File: src/rtl/testbasic8_feeder_types.sv
// Shared types and constants for the TestBasic8 feeder.
package testbasic8_feeder_types;

  localparam int unsigned DATA_W = 32;

  localparam logic [DATA_W-1:0] INT_MAX = 32'h7FFF_FFFF;
  localparam logic [DATA_W-1:0] INT_MIN = 32'h8000_0000;

  typedef enum logic [1:0] {
    IDLE  = 2'd0,
    RUN   = 2'd1,
    DRAIN = 2'd2
  } TestBasic8_feeder_SECTIONS;

endpackage

File: src/rtl/feeder_fifo.sv
// Show-ahead FIFO with power-of-two depth; head word is visible on dout while not empty.
module feeder_fifo
  import testbasic8_feeder_types::*;
#(
  parameter int unsigned DEPTH = 4
) (
  input  logic                       clk,
  input  logic                       rst,
  input  logic                       push,
  input  logic                       pop,
  input  logic [DATA_W-1:0]          din,
  output logic [DATA_W-1:0]          dout,
  output logic                       full,
  output logic                       empty,
  output logic [$clog2(DEPTH):0]     level
);

  localparam int unsigned PTR_W = $clog2(DEPTH);
  localparam int unsigned CNT_W = PTR_W + 1;

  logic [DATA_W-1:0] mem [DEPTH];
  logic [PTR_W-1:0]  wr_ptr;
  logic [PTR_W-1:0]  rd_ptr;
  logic [CNT_W-1:0]  cnt;
  logic              do_push;
  logic              do_pop;

  // A push into a full FIFO is legal only when a pop frees the slot in the same cycle.
  assign do_pop  = pop && !empty;
  assign do_push = push && (!full || do_pop);

  assign full  = (cnt == CNT_W'(DEPTH));
  assign empty = (cnt == '0);
  assign level = cnt;
  assign dout  = mem[rd_ptr];

  always_ff @(posedge clk) begin
    if (rst) begin
      wr_ptr <= '0;
      rd_ptr <= '0;
      cnt    <= '0;
      for (int i = 0; i < int'(DEPTH); i++) begin
        mem[i] <= '0;
      end
    end else begin
      if (do_push) begin
        mem[wr_ptr] <= din;
        wr_ptr      <= wr_ptr + PTR_W'(1);
      end
      if (do_pop) begin
        rd_ptr <= rd_ptr + PTR_W'(1);
      end
      cnt <= cnt + CNT_W'(do_push) - CNT_W'(do_pop);
    end
  end

endmodule

File: src/rtl/testbasic8_feeder.sv
// Offset-adding producer feeding TestBasic8 over a sync/notify handshake.
// Define TESTBASIC8_FEEDER_SAT_EN to saturate the offset sum instead of wrapping.
module testbasic8_feeder
  import testbasic8_feeder_types::*;
#(
  parameter int unsigned DEPTH  = 4,
  parameter int          OFFSET = 0
) (
  input  logic        clk,
  input  logic        rst,
  input  logic [31:0] a_in,
  input  logic        a_in_sync,
  output logic        a_in_notify,
  input  logic        m_en,
  output logic [31:0] b_out,
  input  logic        b_out_sync,
  output logic        b_out_notify,
  output logic [31:0] count_out
);

  localparam int unsigned LVL_W = $clog2(DEPTH) + 1;
  localparam logic [31:0] OFFSET_W = 32'(OFFSET);

  TestBasic8_feeder_SECTIONS section;

  logic              full;
  logic              empty;
  logic [LVL_W-1:0]  level;
  logic              push;
  logic              pop;
  logic              drain_done;
  logic [32:0]       sum;
  logic [31:0]       wdata;

  assign a_in_notify  = (section == RUN) && !full;
  assign b_out_notify = !empty;
  assign push         = a_in_sync && a_in_notify;
  assign pop          = b_out_notify && b_out_sync;
  assign drain_done   = empty || ((level == LVL_W'(1)) && pop);

  // Sign-extend both operands so bit 32 exposes signed overflow.
  assign sum = {a_in[31], a_in} + {OFFSET_W[31], OFFSET_W};

`ifdef TESTBASIC8_FEEDER_SAT_EN
  always_comb begin
    wdata = sum[31:0];
    if (sum[32] != sum[31]) begin
      wdata = sum[32] ? INT_MIN : INT_MAX;
    end
  end
`else
  logic sum_msb_unused;
  assign sum_msb_unused = sum[32];
  assign wdata          = sum[31:0];
`endif

  feeder_fifo #(
    .DEPTH (DEPTH)
  ) u_fifo (
    .clk   (clk),
    .rst   (rst),
    .push  (push),
    .pop   (pop),
    .din   (wdata),
    .dout  (b_out),
    .full  (full),
    .empty (empty),
    .level (level)
  );

  // Intake section control and delivered-word counter.
  always_ff @(posedge clk) begin
    if (rst) begin
      section   <= IDLE;
      count_out <= '0;
    end else begin
      if (pop) begin
        count_out <= count_out + 32'd1;
      end
      case (section)
        IDLE: begin
          if (m_en) section <= RUN;
        end
        RUN: begin
          if (!m_en) section <= empty ? IDLE : DRAIN;
        end
        DRAIN: begin
          if (m_en)            section <= RUN;
          else if (drain_done) section <= IDLE;
        end
        default: section <= IDLE;
      endcase
    end
  end

endmodule
File: config.mk
export PLATFORM = asap7
export DESIGN_NAME = testbasic8_feeder
export DESIGN_NICKNAME = d
export VERILOG_FILES = /design/src/rtl/testbasic8_feeder_types.sv /design/src/rtl/feeder_fifo.sv /design/src/rtl/testbasic8_feeder.sv
export SDC_FILE = /design/constraint.sdc
export NUM_CORES = 1
export LEC_CHECK = 0
export ABC_CLOCK_PERIOD_IN_PS = 300
export BUFFER_PORTS_ARGS = -buffer_cell BUFx2_ASAP7_75t_R
export CORE_MARGIN = 1
export CORE_UTILIZATION = 59
export CORNER = BC
export CTS_CLUSTER_SIZE = 16
export DETAILED_ROUTE_END_ITERATION = 7
export PLACE_DENSITY = 0.8
export SYNTH_ARGS = -nofsm -noshare
export SYNTH_HDL_FRONTEND = slang
export SYNTH_SLANG_ARGS = --single-unit
File: constraint.sdc
# times in ps, capacitances in fF
create_clock -name clk -period 300 [get_ports clk]
set_input_delay 45 -clock clk [delete_from_list [all_inputs] [get_ports clk]]
set_output_delay 45 -clock clk [all_outputs]
set_load 1 [all_outputs]
# [Word-level counts from Yosys, hierarchy flattened]
# Memories as Yosys holds them, arrays and structs flattened. A register that Yosys moved wholly into a read port is not among the register bits.
# Index checks and enable logic that the tools add are counted.
[word_totals] regBits=41 mem_bits_rw=128 elab_cells=48 memories=1
[classes] n_eq_ne=7 n_mux=16 addsub=5 reduce_logical=14
[memory_table] memory="u_fifo.mem" depth=4 width=32 read_ports=1 rd_ports_with_merged_regs=1 wr=4 line="feeder_fifo.sv:21" rtl="logic [DATA_W-1:0] mem [DEPTH];"
[op_table] op="32-bit by 1-bit adder with 32-bit output (second input constant)" count=1
[op_table] op="32-bit two-way mux" count=1
[op_table] op="32-bit OR reduction" count=1
[op_table] op="2-bit two-way mux" count=8
[op_table] op="1-bit logical AND" count=6
[op_table] op="1-bit two-way mux" count=6
[op_table] op="2-bit case mux with 3 select lines" count=1
[op_table] op="2-bit by 1-bit adder with 2-bit output (second input constant)" count=2
[op_table] op="2-bit inequality test (second input constant)" count=2
[op_table] op="3-bit by 1-bit adder with 3-bit output" count=1
[op_table] op="3-bit by 1-bit equality test with 1-bit output (second input constant)" count=1
[op_table] op="3-bit equality test (second input constant)" count=1
[op_table] op="3-bit zero test" count=1
[op_table] op="3-bit inequality test (second input constant)" count=1
[op_table] op="3-bit AND reduction" count=1
[op_table] op="3-bit by 1-bit subtractor with 3-bit output" count=1
[op_table] op="2-bit by 1-bit equality test with 1-bit output (second input constant)" count=1
[op_table] op="2-bit equality test (second input constant)" count=1
[op_table] op="1-bit zero test" count=2
[op_table] op="2-bit zero test" count=1
[op_table] op="1-bit logical OR" count=2

# [Logic depth before layout (Yosys ltp)]
# Gate-level depths: netlist of the first run.
[logic_depth] word_depth=11 depth_mapped=10

# [Modules after synthesis]
# From an unflattened synthesis of the first run, not the netlist that was laid out.
[hier_totals] cells_unflattened=1010 hier_area_um2=125.359
[modules_own_cells] module="feeder_fifo" area_each_um2=99.421 cells_each=802 instances=1 seq_area_each_um2=39.949
[modules_own_cells] module="testbasic8_feeder" area_each_um2=25.938 cells_each=208 instances=1 seq_area_each_um2=9.914

# [Worst setup path after synthesis of the first run]
# No wires, ideal clock.
[synth_path] path_type="register to register" from="reg u_fifo.cnt[1], in the netlist u_fifo.level[1]" to="reg u_fifo.cnt[2], in the netlist u_fifo.level[2]" slack_ps=44.2 period_less_slack_ps=255.8 n_path_buf=2 arrival_time_ps=240.8 required_time_ps=285.0 stages_incl_launch_ff=11 cell_sequence="DFFHQNx1 > INVx1 > OR3x1 > AND3x1 > BUFx2 > BUFx2 > AND2x2 > FAx1 > XNOR2x2 > XNOR2x2 > AND2x2"
[synth_via] elab_chain_cells=8 word_cells_on_any_way=12
[synth_rtl] item="start: declaration" line="feeder_fifo.sv:24" rtl="logic [CNT_W-1:0] cnt;"
[synth_rtl] item="start signal: assignment" line="feeder_fifo.sv:53" rtl="cnt <= cnt + CNT_W'(do_push) - CNT_W'(do_pop);"
[synth_rtl] item="3-bit zero test" line="feeder_fifo.sv:33" rtl="assign empty = (cnt == '0);"
[synth_rtl] item="1-bit zero test" line="feeder_fifo.sv:29, testbasic8_feeder.sv:36"
[synth_rtl] item="1-bit logical AND" line="testbasic8_feeder.sv:38" rtl="assign pop = b_out_notify && b_out_sync;"
[synth_rtl] item="1-bit logical AND" line="feeder_fifo.sv:29" rtl="assign do_pop = pop && !empty;"
[synth_rtl] item="1-bit logical OR" line="feeder_fifo.sv:30" rtl="assign do_push = push && (!full || do_pop);"
[synth_rtl] item="1-bit logical AND" line="feeder_fifo.sv:30"
[synth_rtl] item="3-bit by 1-bit adder with 3-bit output" line="feeder_fifo.sv:53"
[synth_rtl] item="3-bit by 1-bit subtractor with 3-bit output *" line="feeder_fifo.sv:53"
# Mark *: on every way between the ends. The rest lies on a longest branch, timed or not.
# A chain may end at the register's enable or synchronous reset.

==> results.sh, run 1 <==
export IMPL_via_count=8222
export IMPL_fin_util=0.677
export IMPL_drcViolationCount=0
export IMPL_netlist_area_um2=120
export IMPL_cellPowerDensity_nw_per_um2=15600
export IMPL_coreArea_um2=199
export IMPL_ys_async_sr_fraction=0
export IMPL_cp_end_kind="primary output"
export IMPL_ff2ff_path_depth=5
export IMPL_synth_top_area_share=0.416
export IMPL_finalMaxSlewViolations=0
export IMPL_grt_max_degree=71
export IMPL_crit_arrival_ps=246
export IMPL_dpl_cell_area_um2=127
export IMPL_nNetsFinal=1090
export IMPL_min_path_cells=2
export IMPL_avgRoutedWirePerCell_um=1.79
export IMPL_drt_total_wl_um=2100
export IMPL_whs_ps=2.71
export IMPL_grt_pass1_vias=7490
export IMPL_cts_tree="done"
export IMPL_setup_slack_ps=8.52
export IMPL_viasPerCell=7.03
export IMPL_finalSetupViolCount=0
export IMPL_pre_cts_slack_ps=39.8
export IMPL_place_hpwl_um=1370
export IMPL_period_needed_ps=291
export IMPL_dieArea_um2=264
export IMPL_start_util=0.601
export IMPL_ys_ff_latch=171
export IMPL_cts_setup_buffers=0
export IMPL_synth_seq_area_share=0.416
export IMPL_track_usage=0.0976
export IMPL_drive_above_1_share=0.352
export IMPL_maxCapViolations=0
export IMPL_antennaDiodeCount=0
export IMPL_timing_setup_tns_ps=0
export IMPL_htreeDepth=4
export IMPL_grt_pass1_wl_um=3410
export IMPL_p_leak_nw=89.1
export IMPL_clockBufferDepth=2
export IMPL_ys_types=27
export IMPL_status="finished, final reports clean"
export IMPL_crit_fanout=30
export IMPL_first_pass_iters=3
export IMPL_postSynthAreaPerCell_um2=0.126
export IMPL_rsz0062_at_grt="no"
export IMPL_worst_setup_path_start_kind="flip-flop"
export IMPL_fmax_ghz=3.43
export IMPL_clock_latency_ps=63
export IMPL_overflow=0
export IMPL_io_pins=103
export IMPL_die_h_um=16.3
export IMPL_netlist_instances=952
export IMPL_fin_crit_sh=0.972
export IMPL_synth_warnings=1
export IMPL_tightest_slew_ps=152
export IMPL_synth_fp_nets=990
export IMPL_hp_start="a_in[7]"
export IMPL_hold_violations=0
export IMPL_ant_nets=0
export IMPL_clk_pin_slew_ps=12
export IMPL_min_path_type="in -> reg"
export IMPL_required_ps=255
export IMPL_gp_congestion=0.535
export IMPL_yosysTopAreaCell="DFFHQNx1"
export IMPL_vdd_drop_max_uv=4590
export IMPL_rrSetupSlack_ps=65
export IMPL_design_area_um2=135
export IMPL_cts_buffers_inserted=17
export IMPL_timing_rr_start="u_fifo.level[1]"
export IMPL_synth_area_leaders="DFFHQNx1, OA21x2, OAI21x1"
export IMPL_row_count=52
export IMPL_syn2layout_area_growth_pct=12.6
export IMPL_drt_iter0_drc=147
export IMPL_maxSlewHeadroom=0.525
export IMPL_numPortBuffers=102
export IMPL_ys_flop_type="DFFHQNx1"
export IMPL_root_buffer="BUFx4"
export IMPL_fp_dieW_um=16.3
export IMPL_path_class="reg -> out"
export IMPL_cts_sinks=171
export IMPL_clock_skew_ps=4.59
[routing by layer]
| metal | vias to the layer above | part of all wire | track usage | routed length, um |
|---|---|---|---|---|
| M7 | - | 0 | 0 | 0 |
| M6 | 0 | 0 | 0 | 0 |
| M5 | 0 | 0.032 | 0.0298 | 67 |
| M4 | 68 | 0.086 | 0.0284 | 181 |
| M3 | 376 | 0.48 | 0.193 | 1020 |
| M2 | 4402 | 0.40 | 0.226 | 831 |
| M1 | 3376 | - | - | - |
[cells in the mapped netlist, types with 2 or more instances]
cell      number
OR3x1         22
DFFHQNx1     171
NOR2x1        66
OA211x2       35
INVx1        140
BUFx3         10
AND3x2         2
OR4x1         19
AO22x1        32
OR5x1          9
NAND2x1       39
XNOR2x1        2
OR2x2          6
XNOR2x2       17
XOR2x2         2
AND2x2        25
AND5x1         2
AOI21x1        4
BUFx2         58
OA21x2        98
OAI21x1       77
AND3x1        47
AO21x1        65
[worst max-delay path: stages (launching register included)]
cell and delay [ps]:
DFFHQNx3 70, BUFx6f 28, NAND2x1 10, OA211x2 28
AO21x1 17, BUFx2 15
[area by class of cell]
cell class | count | area (um^2)
Timing Repair Buffer | 150 | 11.7
Clock buffer | 29 | 5.15
Clock inverter | 3 | 0.219
Multi-Input combinational cell | 572 | 58.8
Sequential cell | 171 | 49.9
Tap cell | 104 | 3.03
Inverter | 140 | 6.15
Fill cell | 1070 | 64.5
[cells by family (layout without fill, tap and decap cells)]
kind of cell / after synthesis / count (layout) / share of synthesized area
DFF: 171 / 171 / 0.416
adders and majority gates: 1 / 1 / 0.00170
xor gates and xnor gates: 21 / 21 / 0.0283
and+or+nand+nor: 239 / 239 / 0.180
AOI/OAI and AO/OA: 311 / 311 / 0.279
buffers and inverters: 209 / 322 / 0.0949
[state kept, by name, indices dropped and copies added (netlist names), named ones only]
| name | count |
|---|---|
| u_fifo.mem | 128 |
| count_out | 32 |
| u_fifo.level | 3 |
| section | 2 |
| u_fifo.rd_ptr | 2 |
| u_fifo.wr_ptr | 2 |
[power by group]
| part | internal, mW | switching (mW) |
|---|---|---|
| clock network | 0.464 | 0.316 |
| registers | 0.920 | 0.0365 |
| logic | 0.181 | 0.193 |
[path summary, 6_finish.rpt]
path                                          end
worst max-delay path                    b_out[29]
worst min-delay path             u_fifo.mem[2][7]
worst max register to register   u_fifo.mem[1][7]
worst min register to register  u_fifo.mem[1][19]
[per-stage QoR]
step | total power, mW | instances
6_report | 2.11 | 1169
3_5_place_dp | 1.35 | 1105
5_1_grt | 2.16 | 1169
2_1_floorplan | 1.27 | 952
4_1_cts | 2.11 | 1152
3_3_place_gp | 1.35 | 1105
[placed cells by master, fill, tap and decap left out, types with 7 or more instances in the layout]
cell type | netlist | final
DFFHQNx1 | 171 | 170
INVx1 | 140 | 138
BUFx2 | 58 | 138
OA21x2 | 98 | 98
OAI21x1 | 77 | 77
NOR2x1 | 66 | 66
AO21x1 | 65 | 65
AND3x1 | 47 | 47
NAND2x1 | 39 | 39
OA211x2 | 35 | 35
AO22x1 | 32 | 32
AND2x2 | 25 | 25
OR3x1 | 22 | 22
OR4x1 | 19 | 19
XNOR2x2 | 17 | 17
BUFx10 | 0 | 16
BUFx6f | 1 | 8
OR5x1 | 9 | 7
BUFx3 | 10 | 7
[timing repair]
item	CTS	global route
hold endpoints to repair	33	48
pin swaps	0	0
hold buffers	15	17
endpoints found under the setup margin	15	4
gates resized for setup	1	1
Note: power is estimated with default switching activity, not from simulation.
==> run 2, diff against run 1 <==
Settings changed: RECOVER_POWER set to 100, SETUP_SLACK_MARGIN set to 50.0, SLEW_MARGIN set to 40.
==> results.sh, run 2 (synthesis results as in run 1) <==
export IMPL_status="finished, final reports clean"
export IMPL_ant_nets=0
export IMPL_drcViolationCount=0
export IMPL_avgRoutedWirePerCell_um=1.92
export IMPL_cp_slowest_cell="DFFHQNx3"
export IMPL_cts_buffers_inserted=17
export IMPL_dp_cells=1104
export IMPL_viasPerCell=7.17
export IMPL_drt_iter0_drc=174
export IMPL_nNetsFinal=1099
export IMPL_place_hpwl_um=1380
export IMPL_fmax_ghz=3.61
export IMPL_first_pass_iters=4
export IMPL_max_stage_delay_ps=54
export IMPL_required_ps=255
export IMPL_cts_sinks=171
export IMPL_tightest_slew_ps=195
export IMPL_htreeDepth=4
export IMPL_power_switching_uw=558
export IMPL_path_common_cell="BUFx2"
export IMPL_regMostFlops="u_fifo.mem"
export IMPL_via_count=8449
export IMPL_worst_setup_path_start_kind="flip-flop"
export IMPL_totalPowerFinal_mw=2.21
export IMPL_clockBufferDepth=2
export IMPL_grt_pass1_vias=7817
export IMPL_gp_congestion=0.538
export IMPL_overflow=0
export IMPL_die_h_um=16.3
export IMPL_cellPowerDensity_nw_per_um2=16100
export IMPL_grt_max_degree=71
export IMPL_final_cell_mix="DFFHQNx1, BUFx2, INVx1, OA21x2, OAI21x1"
export IMPL_finalSetupViolCount=0
export IMPL_fin_crit_sh=0.922
export IMPL_stdcell_count=1178
export IMPL_maxSlewHeadroom=0.391
export IMPL_grt_pass1_wl_um=3670
export IMPL_final_common_cell="DFFHQNx1"
export IMPL_clk_pin_slew_ps=12
export IMPL_pre_cts_slack_ps=34.4
export IMPL_track_usage=0.105
export IMPL_fp_dieW_um=16.3
export IMPL_numPortBuffers=102
export IMPL_root_buffer="BUFx4"
export IMPL_io_pins=103
export IMPL_clock_skew_ps=3.92
export IMPL_min_path_type="in -> reg"
export IMPL_antennaDiodeCount=0
export IMPL_start_util=0.601
export IMPL_setup_slack_ps=23.3
export IMPL_largest_reg_flops=128
export IMPL_coreArea_um2=199
export IMPL_crit_arrival_ps=232
export IMPL_syn2layout_area_growth_pct=14.4
export IMPL_switching_share=0.253
export IMPL_internal_power_mw=1.65
export IMPL_crit_fanout=8
export IMPL_drive_above_1_share=0.360
export IMPL_power_share_sequential=0.431
export IMPL_finalMaxSlewViolations=0
export IMPL_vdd_drop_max_uv=6380
export IMPL_cp_end_kind="primary output"
export IMPL_p_leak_nw=92.7
export IMPL_drt_total_wl_um=2260
export IMPL_dieArea_um2=264
export IMPL_period_needed_ps=277
export IMPL_row_count=52
export IMPL_rsz0062_at_grt="yes"
export IMPL_clock_latency_ps=63
export IMPL_hold_violations=0
export IMPL_maxCapViolations=0
export IMPL_path_class="reg -> out"
export IMPL_pwr_share_comb=0.187
export IMPL_crit_chain="BUFx12f -> BUFx2 -> NAND2x2 -> OA211x2 -> AO21x1 -> BUFx2"
export IMPL_pwr_share_clk=0.382
export IMPL_cts_tree="done"
export IMPL_timing_setup_tns_ps=0
export IMPL_fin_util=0.688
run 2: changes by cell type in the layout (fill, tap and decap cells not counted), moves of 2 or more:
| cell | change |
|---|---|
| BUFx4f | +4 |
| NAND2x1 | -8 |
| BUFx6f | -3 |
| OR5x2 | -2 |
| BUFx3 | +2 |
| NAND2x2 | +8 |
| BUFx12f | +4 |
| OR5x1 | +2 |
run 2: layout make-up:
type | count | area, um^2
timing repair buffer | 159 | 13.1
fill | 1063 | 62.3
clock inverter | 1 | 0.0729
tap | 104 | 3.03
clock buffer | 31 | 5.82
inverter | 140 | 6.17
sequential | 171 | 49.9
multi-input combinational | 572 | 59.0
run 2: per-layer routing:
layer,share of wire,GRT usage,routed length (um),vias up
M4,0.096,0.0302,216,67
M5,0.024,0.0241,55,0
M7,0,0,0,-
M1,-,-,-,3393
M3,0.49,0.212,1110,434
M2,0.38,0.246,868,4555
M6,0,0,0,0
run 2: through the flow:
step | area, um^2 | hold WS [ps]
after global routing | 137 | 0.0244
after CTS | 137 | 0.0674
final | 137 | 1.84
after floorplan | 120 | 44.8
after detailed placement | 127 | 45.9
after global placement | 127 | 46.0
run 2: path summary, 6_finish.rpt:
path                startpoint                end  slack [ps]  cells after the start
max                  flip-flop          b_out[14]          23                      6
max reg2reg    u_fifo.level[1]   u_fifo.mem[2][7]          30                      5
min reg2reg  u_fifo.mem[0][29]  u_fifo.mem[0][29]          46                      2
min                   a_in[26]  u_fifo.mem[0][26]           2                      2
run 2: power groups by stage:
stage	Sequential (mW)	Clock (mW)	Combinational, mW
2_1_floorplan	0.977	0	0.297
3_3_place_gp	0.985	0	0.362
3_5_place_dp	0.986	0	0.365
4_1_cts	0.954	0.848	0.422
5_1_grt	0.954	0.875	0.433
6_report	0.953	0.844	0.412
run 2: critical path: cells and delay by family, from the launching register on:
kind | cells | cell delay [ps]
compound gates | 2 | 44
flops | 1 | 54
simple gates | 1 | 8
buf+inv | 3 | 61
run 2: what timing repair did:
item,in CTS,in global routing
setup buffers,6,0
pin swaps,4,11
endpoints found under the hold margin,11,55
setup endpoints to repair,32,32
cloned,8,0
gates resized for setup,56,6
hold buffers,7,21
==> run 3, diff against run 2 <==
Settings changed: HOLD_SLACK_MARGIN set to 8.0.
==> results.sh, run 3 (synthesis results as in run 1) <==
export IMPL_cellPowerDensity_nw_per_um2=16100
export IMPL_cp_top_family="buffers and inverters"
export IMPL_finalMaxSlewViolations=0
export IMPL_status="finished, final reports clean"
export IMPL_required_ps=255
export IMPL_vdd_drop_max_uv=6390
export IMPL_first_pass_iters=4
export IMPL_via_count=8515
export IMPL_timing_rr_end="u_fifo.mem[2][7]"
export IMPL_grt_pass1_wl_um=3710
export IMPL_grt_util_m2=0.247
export IMPL_clockBufferDepth=2
export IMPL_path_common_cell="BUFx2"
export IMPL_io_pins=103
export IMPL_fin_util=0.690
export IMPL_root_buffer="BUFx4"
export IMPL_syn2layout_area_growth_pct=14.8
export IMPL_gp_congestion=0.538
export IMPL_fin_crit_sh=0.924
export IMPL_switching_share=0.253
export IMPL_cts_buffers_inserted=17
export IMPL_gr_max_usage_layer="M2"
export IMPL_crit_arrival_ps=232
export IMPL_htreeDepth=4
export IMPL_row_count=52
export IMPL_drcViolationCount=0
export IMPL_tightest_slew_ps=210
export IMPL_overflow=0
export IMPL_cts_tree="done"
export IMPL_maxSlewHeadroom=0.345
export IMPL_rsz0062_at_grt="yes"
export IMPL_crit_fanout=8
export IMPL_power_share_sequential=0.431
export IMPL_timing_setup_tns_ps=0
export IMPL_whs_endpoint="u_fifo.mem[1][28]"
export IMPL_final_cell_mix="DFFHQNx1, BUFx2, INVx1, OA21x2, OAI21x1"
export IMPL_antennaDiodeCount=0
export IMPL_clock_latency_ps=63
export IMPL_timing_rr_start="u_fifo.level[1]"
export IMPL_cts_sinks=171
export IMPL_period_needed_ps=277
export IMPL_grt_max_degree=71
export IMPL_hold_violations=0
export IMPL_max_stage_delay_ps=54
export IMPL_numPortBuffers=102
export IMPL_ff2ff_path_depth=5
export IMPL_die_h_um=16.3
export IMPL_setup_slack_ps=22.7
export IMPL_min_path_type="in -> reg"
export IMPL_pwr_share_comb=0.187
export IMPL_m2_length_um=860
export IMPL_hp_start="a_in[28]"
export IMPL_cp_slowest_cell="DFFHQNx3"
export IMPL_worst_setup_path_start_kind="flip-flop"
export IMPL_start_util=0.601
export IMPL_grt_use_m4=0.0299
export IMPL_dieArea_um2=264
export IMPL_power_switching_uw=559
export IMPL_p_leak_nw=92.9
export IMPL_drive_above_1_share=0.364
export IMPL_place_hpwl_um=1380
export IMPL_grt_pass1_vias=7956
export IMPL_fp_dieW_um=16.3
export IMPL_track_usage=0.106
export IMPL_final_common_cell="DFFHQNx1"
export IMPL_cp_end_kind="primary output"
export IMPL_internal_power_mw=1.65
export IMPL_regMostFlops="u_fifo.mem"
export IMPL_finalSetupViolCount=0
export IMPL_pre_cts_slack_ps=34.4
export IMPL_largest_reg_flops=128
export IMPL_fmax_ghz=3.61
export IMPL_path_class="reg -> out"
export IMPL_clock_skew_ps=4.14
export IMPL_viasPerCell=7.19
export IMPL_maxCapViolations=0
export IMPL_drt_total_wl_um=2260
export IMPL_m3_length_um=1120
export IMPL_pwr_share_clk=0.382
export IMPL_nNetsFinal=1105
export IMPL_rrSetupSlack_ps=30
export IMPL_drt_iter0_drc=169
export IMPL_avgRoutedWirePerCell_um=1.91
export IMPL_clk_pin_slew_ps=14
export IMPL_crit_chain="BUFx12f -> BUFx2 -> NAND2x2 -> OA211x2 -> AO21x1 -> BUFx2"
export IMPL_ant_nets=0
export IMPL_coreArea_um2=199
export IMPL_wl_m4_um=222
export IMPL_critical_path_buf_inv_count=3
export IMPL_min_path_cells=3
export IMPL_grtUsagem3=0.215
## run 3: cell type report
| type | count | area, um^2 |
|---|---|---|
| fillers | 1063 | 61.8 |
| multi-input cells | 572 | 59.0 |
| flip-flops and latches | 171 | 49.9 |
| repair buffers | 165 | 13.5 |
| inverters | 140 | 6.17 |
| clock buffers | 31 | 5.82 |
| well taps | 104 | 3.03 |
| clock inverters | 1 | 0.0729 |
## run 3: worst max path at each step
stage	cells after the start	slack, ps	from	endpoint
global route	6	15	flip-flop	b_out[14]
finish	6	23	flip-flop	b_out[14]
floorplan	10	53	u_fifo.level[1]	u_fifo.level[2]
global placement	4	32	rst	u_fifo.mem[1][10]
detailed placement	4	34	rst	u_fifo.mem[1][29]
CTS	5	37	flip-flop	b_out[12]
## run 3: power groups by stage
| stage | logic (mW) | clock network, mW | registers, mW |
|---|---|---|---|
| after global routing | 0.435 | 0.875 | 0.954 |
| after floorplan | 0.297 | 0 | 0.977 |
| after detailed placement | 0.365 | 0 | 0.986 |
| after global placement | 0.362 | 0 | 0.985 |
| final | 0.414 | 0.845 | 0.953 |
| after CTS | 0.430 | 0.848 | 0.954 |
## run 3: routing by layer
metal	part of all wire	up-vias
M6	0.00089	0
M7	0	-
M5	0.025	2
M3	0.49	468
M2	0.38	4565
M4	0.098	75
M1	-	3405
## run 3: timing repair
| action | in CTS | in global routing |
|---|---|---|
| cloned | 8 | 0 |
| hold endpoints to repair | 98 | 0 |
| endpoints found under the setup margin | 32 | 32 |
| pin swaps | 4 | 11 |
| setup buffers | 6 | 0 |
| hold buffers | 34 | 0 |
| gates resized for setup | 56 | 6 |
## run 3: through the flow
| step | instances | area, um^2 | hold WS (ps) | power, mW |
|---|---|---|---|---|
| 5_1_grt | 1184 | 138 | 9.12 | 2.26 |
| 3_5_place_dp | 1104 | 127 | 45.9 | 1.35 |
| 4_1_cts | 1184 | 139 | 11.1 | 2.23 |
| 2_1_floorplan | 952 | 120 | 44.8 | 1.27 |
| 3_3_place_gp | 1104 | 127 | 46.0 | 1.35 |
| 6_report | 1184 | 138 | 11.5 | 2.21 |
## run 3: worst reg2reg max path, stage delays in order, from the launching register on
cell and delay [ps]:
DFFHQNx1 53, AND3x1 22, OR5x1 77, BUFx2 66, OAI21x1 25, OA21x2 18
